**config.mk**
```make
export PLATFORM = asap7
export DESIGN_NAME = flag_branch_unit_flat
export DESIGN_NICKNAME = d
export VERILOG_FILES = /design/src/rtl/wisc_pkg.sv /design/src/rtl/flag_branch_unit_if.sv /design/src/rtl/flag_branch_unit_cond.sv /design/src/rtl/flag_branch_unit.sv /design/src/flat_wrapper.sv
export SDC_FILE = /design/constraint.sdc
export NUM_CORES = 1
export LEC_CHECK = 0
export ABC_AREA = 0
export BUFFER_PORTS_ARGS = -buffer_cell BUFx4_ASAP7_75t_R
export CAP_MARGIN = 20
export CORE_MARGIN = 1.2
export CORE_UTILIZATION = 50
export CORNER = WC
export CTS_CLUSTER_DIAMETER = 25
export CTS_CLUSTER_SIZE = 24
export DETAILED_ROUTE_END_ITERATION = 10
export GPL_TIMING_DRIVEN = 0
export PLACE_DENSITY = 0.89
export SLEW_MARGIN = 40
export SYNTH_ARGS = -nofsm -noshare
export SYNTH_HDL_FRONTEND = slang
export SYNTH_SLANG_ARGS = --single-unit
```
**constraint.sdc**
```tcl
# times in ps, capacitances in fF
create_clock -name clk -period 1205 [get_ports clk]
set_clock_uncertainty 15 [all_clocks]
set_input_delay 0 -clock clk [delete_from_list [all_inputs] [get_ports clk]]
set_output_delay 0 -clock clk [all_outputs]
set_load 0.5 [all_outputs]
```
**src/rtl/wisc_pkg.sv**
```systemverilog
// Shared definitions for the flag/branch unit: ALU opcodes, branch
// condition codes, flag bit positions and the per-opcode flag write mask.
package wisc_pkg;

    // ALU opcodes
    localparam logic [2:0] OP_ADD    = 3'b000;
    localparam logic [2:0] OP_SUB    = 3'b001;
    localparam logic [2:0] OP_XOR    = 3'b010;
    localparam logic [2:0] OP_RED    = 3'b011;
    localparam logic [2:0] OP_SLL    = 3'b100;
    localparam logic [2:0] OP_SRA    = 3'b101;
    localparam logic [2:0] OP_ROR    = 3'b110;
    localparam logic [2:0] OP_PADSUB = 3'b111;

    // Branch condition codes
    localparam logic [2:0] COND_NE     = 3'b000;
    localparam logic [2:0] COND_EQ     = 3'b001;
    localparam logic [2:0] COND_GT     = 3'b010;
    localparam logic [2:0] COND_LT     = 3'b011;
    localparam logic [2:0] COND_GTE    = 3'b100;
    localparam logic [2:0] COND_LTE    = 3'b101;
    localparam logic [2:0] COND_OVFL   = 3'b110;
    localparam logic [2:0] COND_UNCOND = 3'b111;

    // Flag bit positions inside flags_t
    localparam int FLAG_Z = 2;
    localparam int FLAG_V = 1;
    localparam int FLAG_N = 0;

    typedef logic [2:0] flags_t;

    // Which flag bits an ALU opcode is allowed to update.
    function automatic flags_t flag_wmask(input logic [2:0] opcode);
        flags_t mask;
        case (opcode)
            OP_ADD, OP_SUB:                 mask = 3'b111;
            OP_XOR, OP_SLL, OP_SRA, OP_ROR: mask = 3'b100;
            default:                        mask = 3'b000;  // RED, PADSUB
        endcase
        return mask;
    endfunction

endpackage

```
**src/rtl/flag_branch_unit_if.sv**
```systemverilog
// Branch request handshake between decode (master) and the flag/branch
// unit (slave). A request is accepted when br_valid & br_ready.
interface flag_branch_unit_if;
    logic        br_valid;
    logic        br_ready;
    logic [2:0]  br_cond;
    logic        br_is_reg;
    logic [15:0] br_pc_plus2;
    logic [8:0]  br_imm9;
    logic [15:0] br_reg;

    modport master (
        output br_valid, br_cond, br_is_reg, br_pc_plus2, br_imm9, br_reg,
        input  br_ready
    );

    modport slave (
        input  br_valid, br_cond, br_is_reg, br_pc_plus2, br_imm9, br_reg,
        output br_ready
    );
endinterface

```
**src/rtl/flag_branch_unit_cond.sv**
```systemverilog
// Combinational branch condition evaluator: decides taken/not-taken for
// a 3-bit condition code against a set of {Z,V,N} flags.
module branch_cond_eval
    import wisc_pkg::*;
(
    input  logic [2:0] cond,
    input  flags_t     flags,
    output logic       taken
);

    logic z, v, n;
    assign z = flags[FLAG_Z];
    assign v = flags[FLAG_V];
    assign n = flags[FLAG_N];

    // Condition decode
    always_comb begin
        // NOTE: a default before the case keeps every path assigned, so no latch is inferred.
        taken = 1'b0;
        case (cond)
            COND_NE:     taken = !z;
            COND_EQ:     taken = z;
            COND_GT:     taken = !z && !n;
            COND_LT:     taken = n;
            COND_GTE:    taken = z || !n;
            COND_LTE:    taken = n || z;
            COND_OVFL:   taken = v;
            COND_UNCOND: taken = 1'b1;
            default:     taken = 1'b0;
        endcase
    end

endmodule

```
**src/rtl/flag_branch_unit.sv**
```systemverilog
// Flag/branch unit: holds the architectural Z/V/N flags written by the
// EX-stage ALU, resolves branches against them and issues a one-cycle
// redirect followed by a counted flush.
// Optional feature: define FLAG_BYPASS_EN to forward a same-cycle EX flag
// write into branch evaluation instead of stalling the branch one cycle.
module flag_branch_unit
    import wisc_pkg::*;
#(
    parameter int     FLUSH_CYCLES = 2,
    parameter flags_t RESET_FLAGS  = 3'b000
) (
    input  logic                      clk,
    input  logic                      rst_n,
    input  logic                      ex_valid,
    input  logic [2:0]                ex_opcode,
    input  flags_t                    ex_flags,
    input  logic                      stall,
    flag_branch_unit_if.slave         br,
    output logic                      redirect_valid,
    output logic [15:0]               redirect_pc,
    output logic                      flush,
    output flags_t                    flags_q
);

    flags_t      wmask;
    flags_t      eff_flags;
    logic        hazard;
    logic        taken;
    logic        fire;
    logic [15:0] target;
    logic [2:0]  flush_cnt;

    assign wmask = ex_valid ? flag_wmask(ex_opcode) : 3'b000;

`ifdef FLAG_BYPASS_EN
    // Merge the in-flight EX flag write so the branch sees it this cycle.
    assign hazard    = 1'b0;
    assign eff_flags = (ex_flags & wmask) | (flags_q & ~wmask);
`else
    // Hold the branch off for one cycle while EX is writing flags.
    assign hazard    = (wmask != 3'b000);
    assign eff_flags = flags_q;
`endif

    branch_cond_eval u_cond (
        .cond  (br.br_cond),
        .flags (eff_flags),
        .taken (taken)
    );

    assign br.br_ready = !stall && (flush_cnt == 3'd0) && !hazard;
    assign fire        = br.br_valid && br.br_ready;

    // Sign-extended word offset, shifted to a byte offset; wraps at 16 bits.
    assign target = br.br_is_reg ? br.br_reg
                                 : br.br_pc_plus2 + {{6{br.br_imm9[8]}}, br.br_imm9, 1'b0};

    assign flush = (flush_cnt != 3'd0) || redirect_valid;

    // Architectural flag register, updated bitwise under the opcode mask
    always_ff @(posedge clk or negedge rst_n) begin
        if (!rst_n) begin
            flags_q <= RESET_FLAGS;
        end else if (!stall) begin
            // NOTE: sequential state uses non-blocking assignments so all registers update together at the edge.
            flags_q <= (ex_flags & wmask) | (flags_q & ~wmask);
        end
    end

    // Redirect pulse, target register and flush counter. The counter holds
    // during the redirect cycle so flush covers redirect + FLUSH_CYCLES.
    always_ff @(posedge clk or negedge rst_n) begin
        if (!rst_n) begin
            redirect_valid <= 1'b0;
            redirect_pc    <= 16'h0000;
            flush_cnt      <= 3'd0;
        end else begin
            redirect_valid <= fire && taken;
            if (fire && taken) begin
                redirect_pc <= target;
                flush_cnt   <= 3'(FLUSH_CYCLES);
            end else if (!redirect_valid && flush_cnt != 3'd0) begin
                flush_cnt <= flush_cnt - 3'd1;
            end
        end
    end

endmodule
```
**src/flat_wrapper.sv**
```systemverilog
// flat-port wrapper written by rule: the top's interface ports become plain ports
module flag_branch_unit_flat import wisc_pkg::*;
#(
    parameter int     FLUSH_CYCLES = 2,
    parameter flags_t RESET_FLAGS  = 3'b000
)
  (clk, rst_n, ex_valid, ex_opcode, ex_flags, stall, redirect_valid, redirect_pc, flush, flags_q, br_br_valid, br_br_cond, br_br_is_reg, br_br_pc_plus2, br_br_imm9, br_br_reg, br_br_ready);
  flag_branch_unit_if br_i ();
  input  logic clk;
  input  logic rst_n;
  input  logic ex_valid;
  input  logic [2:0] ex_opcode;
  input  flags_t ex_flags;
  input  logic stall;
  output logic redirect_valid;
  output logic [15:0] redirect_pc;
  output logic flush;
  output flags_t flags_q;
  input wire logic [$bits(br_i.br_valid)-1:0] br_br_valid;
  input wire logic [$bits(br_i.br_cond)-1:0] br_br_cond;
  input wire logic [$bits(br_i.br_is_reg)-1:0] br_br_is_reg;
  input wire logic [$bits(br_i.br_pc_plus2)-1:0] br_br_pc_plus2;
  input wire logic [$bits(br_i.br_imm9)-1:0] br_br_imm9;
  input wire logic [$bits(br_i.br_reg)-1:0] br_br_reg;
  output wire logic [$bits(br_i.br_ready)-1:0] br_br_ready;
  assign br_i.br_valid = br_br_valid;
  assign br_i.br_cond = br_br_cond;
  assign br_i.br_is_reg = br_br_is_reg;
  assign br_i.br_pc_plus2 = br_br_pc_plus2;
  assign br_i.br_imm9 = br_br_imm9;
  assign br_i.br_reg = br_br_reg;
  assign br_br_ready = br_i.br_ready;
  flag_branch_unit #(.FLUSH_CYCLES(FLUSH_CYCLES), .RESET_FLAGS(RESET_FLAGS)) u_core (.clk(clk), .rst_n(rst_n), .ex_valid(ex_valid), .ex_opcode(ex_opcode), .ex_flags(ex_flags), .stall(stall), .br(br_i), .redirect_valid(redirect_valid), .redirect_pc(redirect_pc), .flush(flush), .flags_q(flags_q));
endmodule
```
==> results of run 1 <==
-- kinds of logic after synthesis --
kind of cell               share of synthesized area, %
AOI/OAI and AO/OA                                  29.0
xor gates and xnor gates                           10.6
adders and majority gates                          2.68
buffers and inverters                              9.31
DFF                                                27.2
other                                             0.136
and+or+nand+nor                                    21.0
-- power by group --
group | leakage (nW) | internal [W] | switching, W
combinational | 447 | 0.0000265 | 0.0000156
clock | 4.24 | 0.00000239 | 0.00000573
sequential | 55.4 | 0.0000229 | 0.00000305
-- cell usage after synthesis, types with 2 or more instances --
cell and number:
MAJx2 5, AOI21x1 9, AO32x1 2, OAI21x1 7, AO211x2 3, AND4x1 4, XNOR2x2 11, OA21x2 17
BUFx2 5, AO21x1 20, AND3x1 8, OAI22x1 2, BUFx6f 4, NAND2x1 22, OR3x1 8, OA31x2 2
AO221x1 2, XOR2x2 7, OR4x1 4, INVx1 35, AND2x2 12, XOR2x1 2, OR2x2 6, OA211x2 16
BUFx4f 2, NOR2x1 4, DFFASRHQNx1 23
-- final cells by class --
type                       count  area, um2
multi-input combinational    181       20.3
fill                         305       16.6
timing repair buffer         114       10.5
sequential                    23       8.72
tap                           58       1.69
inverter                      36       1.60
buffer                        13       1.39
tie                           23       1.01
clock buffer                   3      0.219
clock inverter                 1     0.0875
-- worst min path at each step --
stage                             from                     end  slack, ps
finish              br_br_pc_plus2[15]  u_core.redirect_pc[15]        0.7
global route        br_br_pc_plus2[15]  u_core.redirect_pc[15]          2
CTS                       ex_opcode[2]       u_core.flags_q[1]          1
detailed placement               rst_n   u_core.redirect_pc[1]          7
global placement                 rst_n   u_core.redirect_pc[1]          6
floorplan                        rst_n       u_core.flags_q[0]        -43
-- layout by cell type, fill, tap and decap left out, types with 3 or more instances in the layout --
cell	n
XNOR2x2	11
BUFx4	75
AO211x2	3
DFFASRHQNx1	23
XOR2x2	7
OAI21x1	7
AND4x1	4
AND3x1	8
OR3x1	8
INVx1	35
BUFx2	47
AND2x2	12
NOR2x1	4
OA211x2	16
AOI21x1	9
NAND2x1	22
MAJx2	5
OR4x1	4
OA21x2	17
BUFx6f	4
AO21x1	20
OR2x2	6
TIEHIx1	23
-- critical path, cell delays in order (launching register included) --
cell and delay (ps):
DFFASRHQNx1 137, AND4x1 41, OA21x2 25, BUFx2 32, NAND2x1 32, OR2x6 45
INVx3 18, BUFx6f 35, OA211x2 54, BUFx2 32, AOI21x1 17, BUFx2 29
-- flip-flops by register name (all words and copies together) (netlist names) --
signal and count:
u_core.redirect_pc 16, u_core.flags_q 3, u_core.flush_cnt 3, u_core.redirect_valid 1
-- through the flow --
stage	hold WS, ps	setup WS (ps)	std cells
after floorplan	-43.2	740	276
after global placement	6.12	721	409
after detailed placement	6.87	717	409
after CTS	1.15	673	452
after global routing	1.95	656	452
final	0.731	673	452
-- per-layer routing --
| metal | wire, um | track usage, % |
|---|---|---|
| M7 | 0 | 0 |
| M6 | 0 | 0 |
| M5 | 41 | 3.47 |
| M4 | 69 | 1.65 |
| M3 | 373 | 17.7 |
| M2 | 247 | 17.5 |
-- what timing repair did --
| item | 4_1_cts | 5_1_grt |
|---|---|---|
| setup buffers | 0 | 0 |
| endpoints found under the hold margin | 38 | 0 |
| endpoints found under the setup margin | 0 | 0 |
| hold buffers | 39 | 0 |
==> results.sh, run 1 <==
export IMPL_status="completed"
export IMPL_pin_count=78
export IMPL_antenna_left=0
export IMPL_htreeDepth=1
export IMPL_rsz0062_at_grt="false"
export IMPL_die_area_um2=108
export IMPL_worst_pin_slew_ps=151
export IMPL_initial_utilization_pct=51.6
export IMPL_row_count=29
export IMPL_ys_ff_latch=23
export IMPL_synth_ff_type="DFFASRHQNx1"
export IMPL_hold_violations=0
export IMPL_grt_pass1_wl_mm=1.22
export IMPL_synth_avg_cell_area_um2=0.126
export IMPL_ys_seq_area_share_pct=27.2
export IMPL_nNetsFinal=452
export IMPL_clock_sinks=23
export IMPL_max_slew_margin_pct=52.8
export IMPL_area_growth_pct=41.9
export IMPL_p_total_w=0.0000766
export IMPL_numCtsBuffers=3
export IMPL_crit_path_end="u_core.redirect_pc[0]"
export IMPL_p_per_area_nw_per_um2=1680
export IMPL_clk_pin_slew_ps=66
export IMPL_cp_end_kind="flop"
export IMPL_critical_path_class="flop to flop"
export IMPL_cts_path_max_buffers=2
export IMPL_synthDistinctLibCells=39
export IMPL_ctsResizeCount=0
export IMPL_die_h_um=10.4
export IMPL_finalWirelength_um=732
export IMPL_avgRoutedWirePerCell_um=1.62
export IMPL_via_per_inst=6.15
export IMPL_leakage_nw=507
export IMPL_reg2reg_depth=11
export IMPL_r2r_start="u_core.flush_cnt[0]"
export IMPL_cp_max_fo=10
export IMPL_vias=2781
export IMPL_synth_top_cell_area_share_pct=27.2
export IMPL_detail_route_drc_violations=0
export IMPL_dp_hpwl_um=591
export IMPL_worstHoldPathType="input port to flop"
export IMPL_track_usage_pct=8.33
export IMPL_die_w_um=10.4
export IMPL_fmax_mhz=1880
export IMPL_final_max_slew_violation_count=0
export IMPL_postLayoutCoreUtil_pct=73.3
export IMPL_fin_setup_tns_ps=0
export IMPL_root_buffer="BUFx2"
export IMPL_grt_pass1_vias=2784
export IMPL_yosys_area_top_type="DFFASRHQNx1"
export IMPL_crit_arrival_ps=574
export IMPL_grt_max_degree=24
export IMPL_design_area_um2=45.5
export IMPL_start_kind="flop"
export IMPL_clk_latency_ps=74
export IMPL_required_ps=1247
export IMPL_fin_crit_ps=532
export IMPL_worst_r2r_setup_slack_ps=673
export IMPL_worstReg2RegEnd="u_core.redirect_pc[0]"
export IMPL_period_share_pct=44.2
export IMPL_core_area_um2=62.2
export IMPL_firstDrtPassIters=3
export IMPL_place_congestion=0.562
export IMPL_synth_area_leaders="DFFASRHQNx1 (27%), NAND2x1 (6.0%), OA211x2 (5.8%)"
export IMPL_netlist_area_um2=32.1
export IMPL_async_reset_ff_share_pct=100
export IMPL_setup_viol=0
export IMPL_cts_tree="done"
export IMPL_postPlaceCellArea_um2=42.4
export IMPL_numPortBuffers=75
export IMPL_yosys_warnings=1
export IMPL_drtIter0Drc=53
export IMPL_crit_start="u_core.flush_cnt[0]"
export IMPL_n_antenna_cell=0
export IMPL_hold_depth=5
export IMPL_overflow=0
export IMPL_irDropWorstVdd_uv=528
export IMPL_drive_gt1_share_pct=54.6
export IMPL_max_cap_violations=0
export IMPL_synthCells=254
(Power assumes the default switching activity.)
==> run 2: changes to the inputs <==
--- a/config.mk
+++ b/config.mk
@@ -9,7 +9,7 @@
 export BUFFER_PORTS_ARGS = -buffer_cell BUFx4_ASAP7_75t_R
 export CAP_MARGIN = 20
 export CORE_MARGIN = 1.2
-export CORE_UTILIZATION = 50
+export CORE_UTILIZATION = 48
 export CORNER = WC
 export CTS_CLUSTER_DIAMETER = 25
 export CTS_CLUSTER_SIZE = 24
==> constraint.sdc (replaced) <==
# times in ps, capacitances in fF
create_clock -name clk -period 442 [get_ports clk]
set_clock_uncertainty 15 [all_clocks]
set_input_delay 0 -clock clk [delete_from_list [all_inputs] [get_ports clk]]
set_output_delay 0 -clock clk [all_outputs]
set_load 0.5 [all_outputs]
==> results.sh, run 2 (synthesis results as in run 1) <==
export IMPL_p_clk_share_pct=10.2
export IMPL_htreeDepth=1
export IMPL_cp_max_fo=10
export IMPL_worstReg2RegEnd="u_core.redirect_pc[14]"
export IMPL_drtIter0Drc=90
export IMPL_cp_slowest_cell="DFFASRHQNx1"
export IMPL_hold_violations=0
export IMPL_numPortBuffers=75
export IMPL_track_usage_pct=8.35
export IMPL_crit_arrival_ps=497
export IMPL_path_cells="OA211x2, OR3x1, OA31x2, OR2x6, BUFx12f, NAND2x2, OA211x2, BUFx6f"
export IMPL_m3_usage_pct=17.7
export IMPL_critical_path_class="flop to flop"
export IMPL_worst_pin_slew_ps=154
export IMPL_leakage_nw=540
export IMPL_initial_utilization_pct=50.6
export IMPL_grt_pass1_wl_mm=1.23
export IMPL_holdPathEnd="u_core.redirect_pc[10]"
export IMPL_nNetsFinal=465
export IMPL_combPwrFrac_pct=56.7
export IMPL_cp_common_cell="OA211x2"
export IMPL_final_cells=465
export IMPL_finalWirelength_um=758
export IMPL_largest_register="u_core.redirect_pc"
export IMPL_die_area_um2=112
export IMPL_max_slew_margin_pct=51.7
export IMPL_seqPwrFrac_pct=33.1
export IMPL_postPlaceCellArea_um2=42.8
export IMPL_reg2reg_depth=8
export IMPL_clock_sinks=23
export IMPL_grt_pass1_vias=2893
export IMPL_cp_end_kind="flop"
export IMPL_required_ps=482
export IMPL_clk_latency_ps=74
export IMPL_grt_use_m2_pct=16.3
export IMPL_dp_hpwl_um=583
export IMPL_rsz0062_at_grt="true"
export IMPL_top_usage_layer="M3"
export IMPL_fin_crit_ps=457
export IMPL_final_cell_mix="BUFx4 (75), BUFx2 (56), INVx1 (34), DFFASRHQNx1 (23), TIEHIx1 (23)"
export IMPL_root_buffer="BUFx2"
export IMPL_hold_depth=5
export IMPL_layout_commonest_cell="BUFx4"
export IMPL_postLayoutCoreUtil_pct=74.1
export IMPL_start_kind="flop"
export IMPL_design_area_um2=47.0
export IMPL_pin_count=78
export IMPL_p_per_area_nw_per_um2=4520
export IMPL_irDropWorstVdd_uv=1510
export IMPL_detail_route_drc_violations=0
export IMPL_p_sw_w=0.0000679
export IMPL_place_congestion=0.554
export IMPL_firstDrtPassIters=4
export IMPL_cts_path_max_buffers=2
export IMPL_cp_slowest_stage_delay_ps=113
export IMPL_via_per_inst=6.26
export IMPL_period_share_pct=103
export IMPL_die_w_um=10.6
export IMPL_setup_viol=7
export IMPL_overflow=0
export IMPL_antenna_left=0
export IMPL_p_total_w=0.000213
export IMPL_place_worst_setup_slack_ps=-35.3
export IMPL_die_h_um=10.6
export IMPL_area_growth_pct=46.5
export IMPL_drive_gt1_share_pct=56.8
export IMPL_worstHoldPathType="input port to flop"
export IMPL_fillers=306
export IMPL_placed_cells=409
export IMPL_internal_power_w=0.000144
export IMPL_final_max_slew_violation_count=0
export IMPL_swShare_pct=31.9
export IMPL_max_cap_violations=0
export IMPL_n_antenna_cell=0
export IMPL_clk_pin_slew_ps=65
export IMPL_min_delay_start="br_br_pc_plus2[10]"
export IMPL_avgRoutedWirePerCell_um=1.63
export IMPL_top_regs="u_core.redirect_pc: 16 flops, u_core.flags_q: 3 flops, u_core.flush_cnt: 3 flops"
export IMPL_numCtsBuffers=3
export IMPL_setup_slack_ps=-14.5
export IMPL_violations="negative setup slack"
export IMPL_worst_r2r_setup_slack_ps=-15
export IMPL_core_area_um2=63.4
export IMPL_fmax_mhz=2190
export IMPL_status="complete, but fails checks"
export IMPL_grt_max_degree=24
export IMPL_grtUsagem4_pct=1.74
export IMPL_r2r_start="u_core.flags_q[0]"
export IMPL_vias=2910
export IMPL_largest_reg_flops=16
export IMPL_row_count=29
export IMPL_cts_tree="done"
==> run 2: final cells by class <==
cell class / instances / area, um2 / area share [%]
Multi-Input combinational cell: 181 / 20.5 / 43.5
Timing Repair Buffer: 127 / 11.5 / 24.6
Sequential cell: 23 / 8.72 / 18.5
Tap cell: 58 / 1.69 / 3.60
Inverter: 36 / 1.66 / 3.53
Buffer: 13 / 1.63 / 3.47
Tie cell: 23 / 1.01 / 2.14
Clock buffer: 3 / 0.219 / 0.465
Clock inverter: 1 / 0.0875 / 0.186
==> run 2: how the worst max path moves through the flow <==
| stage | endpoint | from | slack, ps | cells after the start |
|---|---|---|---|---|
| after floorplan | u_core.redirect_pc[14] | u_core.flags_q[2] | -16 | 8 |
| after global placement | u_core.redirect_pc[12] | u_core.flags_q[2] | -29 | 8 |
| after detailed placement | u_core.redirect_pc[12] | u_core.flags_q[2] | -35 | 8 |
| after CTS | u_core.redirect_pc[12] | u_core.flags_q[2] | -12 | 8 |
| after global routing | u_core.redirect_pc[14] | u_core.flags_q[0] | -22 | 8 |
| final | u_core.redirect_pc[14] | u_core.flags_q[0] | -15 | 8 |
==> run 2: power groups by stage <==
stage               Combinational (W)   Clock, W  Sequential, W
CTS                          0.000119  0.0000218      0.0000701
finish                       0.000121  0.0000217      0.0000704
floorplan                   0.0000655          0      0.0000712
global placement             0.000108          0      0.0000721
global route                 0.000127  0.0000235      0.0000713
detailed placement           0.000110          0      0.0000724
==> run 2: per-stage QoR <==
| step | TNS (ps) | hold slack [ps] |
|---|---|---|
| 2_1_floorplan | -48.0 | -43.2 |
| 3_3_place_gp | -228 | 5.68 |
| 3_5_place_dp | -338 | 6.07 |
| 4_1_cts | -57.8 | 0.307 |
| 5_1_grt | -162 | 2.10 |
| 6_report | -67.3 | 1.18 |
==> run 2: timing repair <==
action                                  CTS  global route
pin swaps                                 2             2
gates cloned                              1             0
resized for setup                         4             2
endpoints found under the setup margin   17            17
hold endpoints to repair                 38             2
setup buffers                             8             2
hold buffers                             39             2
==> run 2: metal layers <==
metal  routed length (um)  vias to the layer above  part of all wire (%)
M7                      0                        -                     0
M1                      -                     1146                     -
M4                     74                       45                   9.8
M3                    379                      203                    50
M5                     58                        0                   7.7
M6                      0                        0                     0
M2                    246                     1516                    32
==> run 2: worst max-delay path, delay by kind of cell, from the launching register on <==
family / cells / cell delay [ps]
AND/OR/NAND/NOR: 3 / 106
AO/OA/AOI/OAI: 3 / 147
buffers and inverters: 2 / 55
flip-flops: 1 / 113
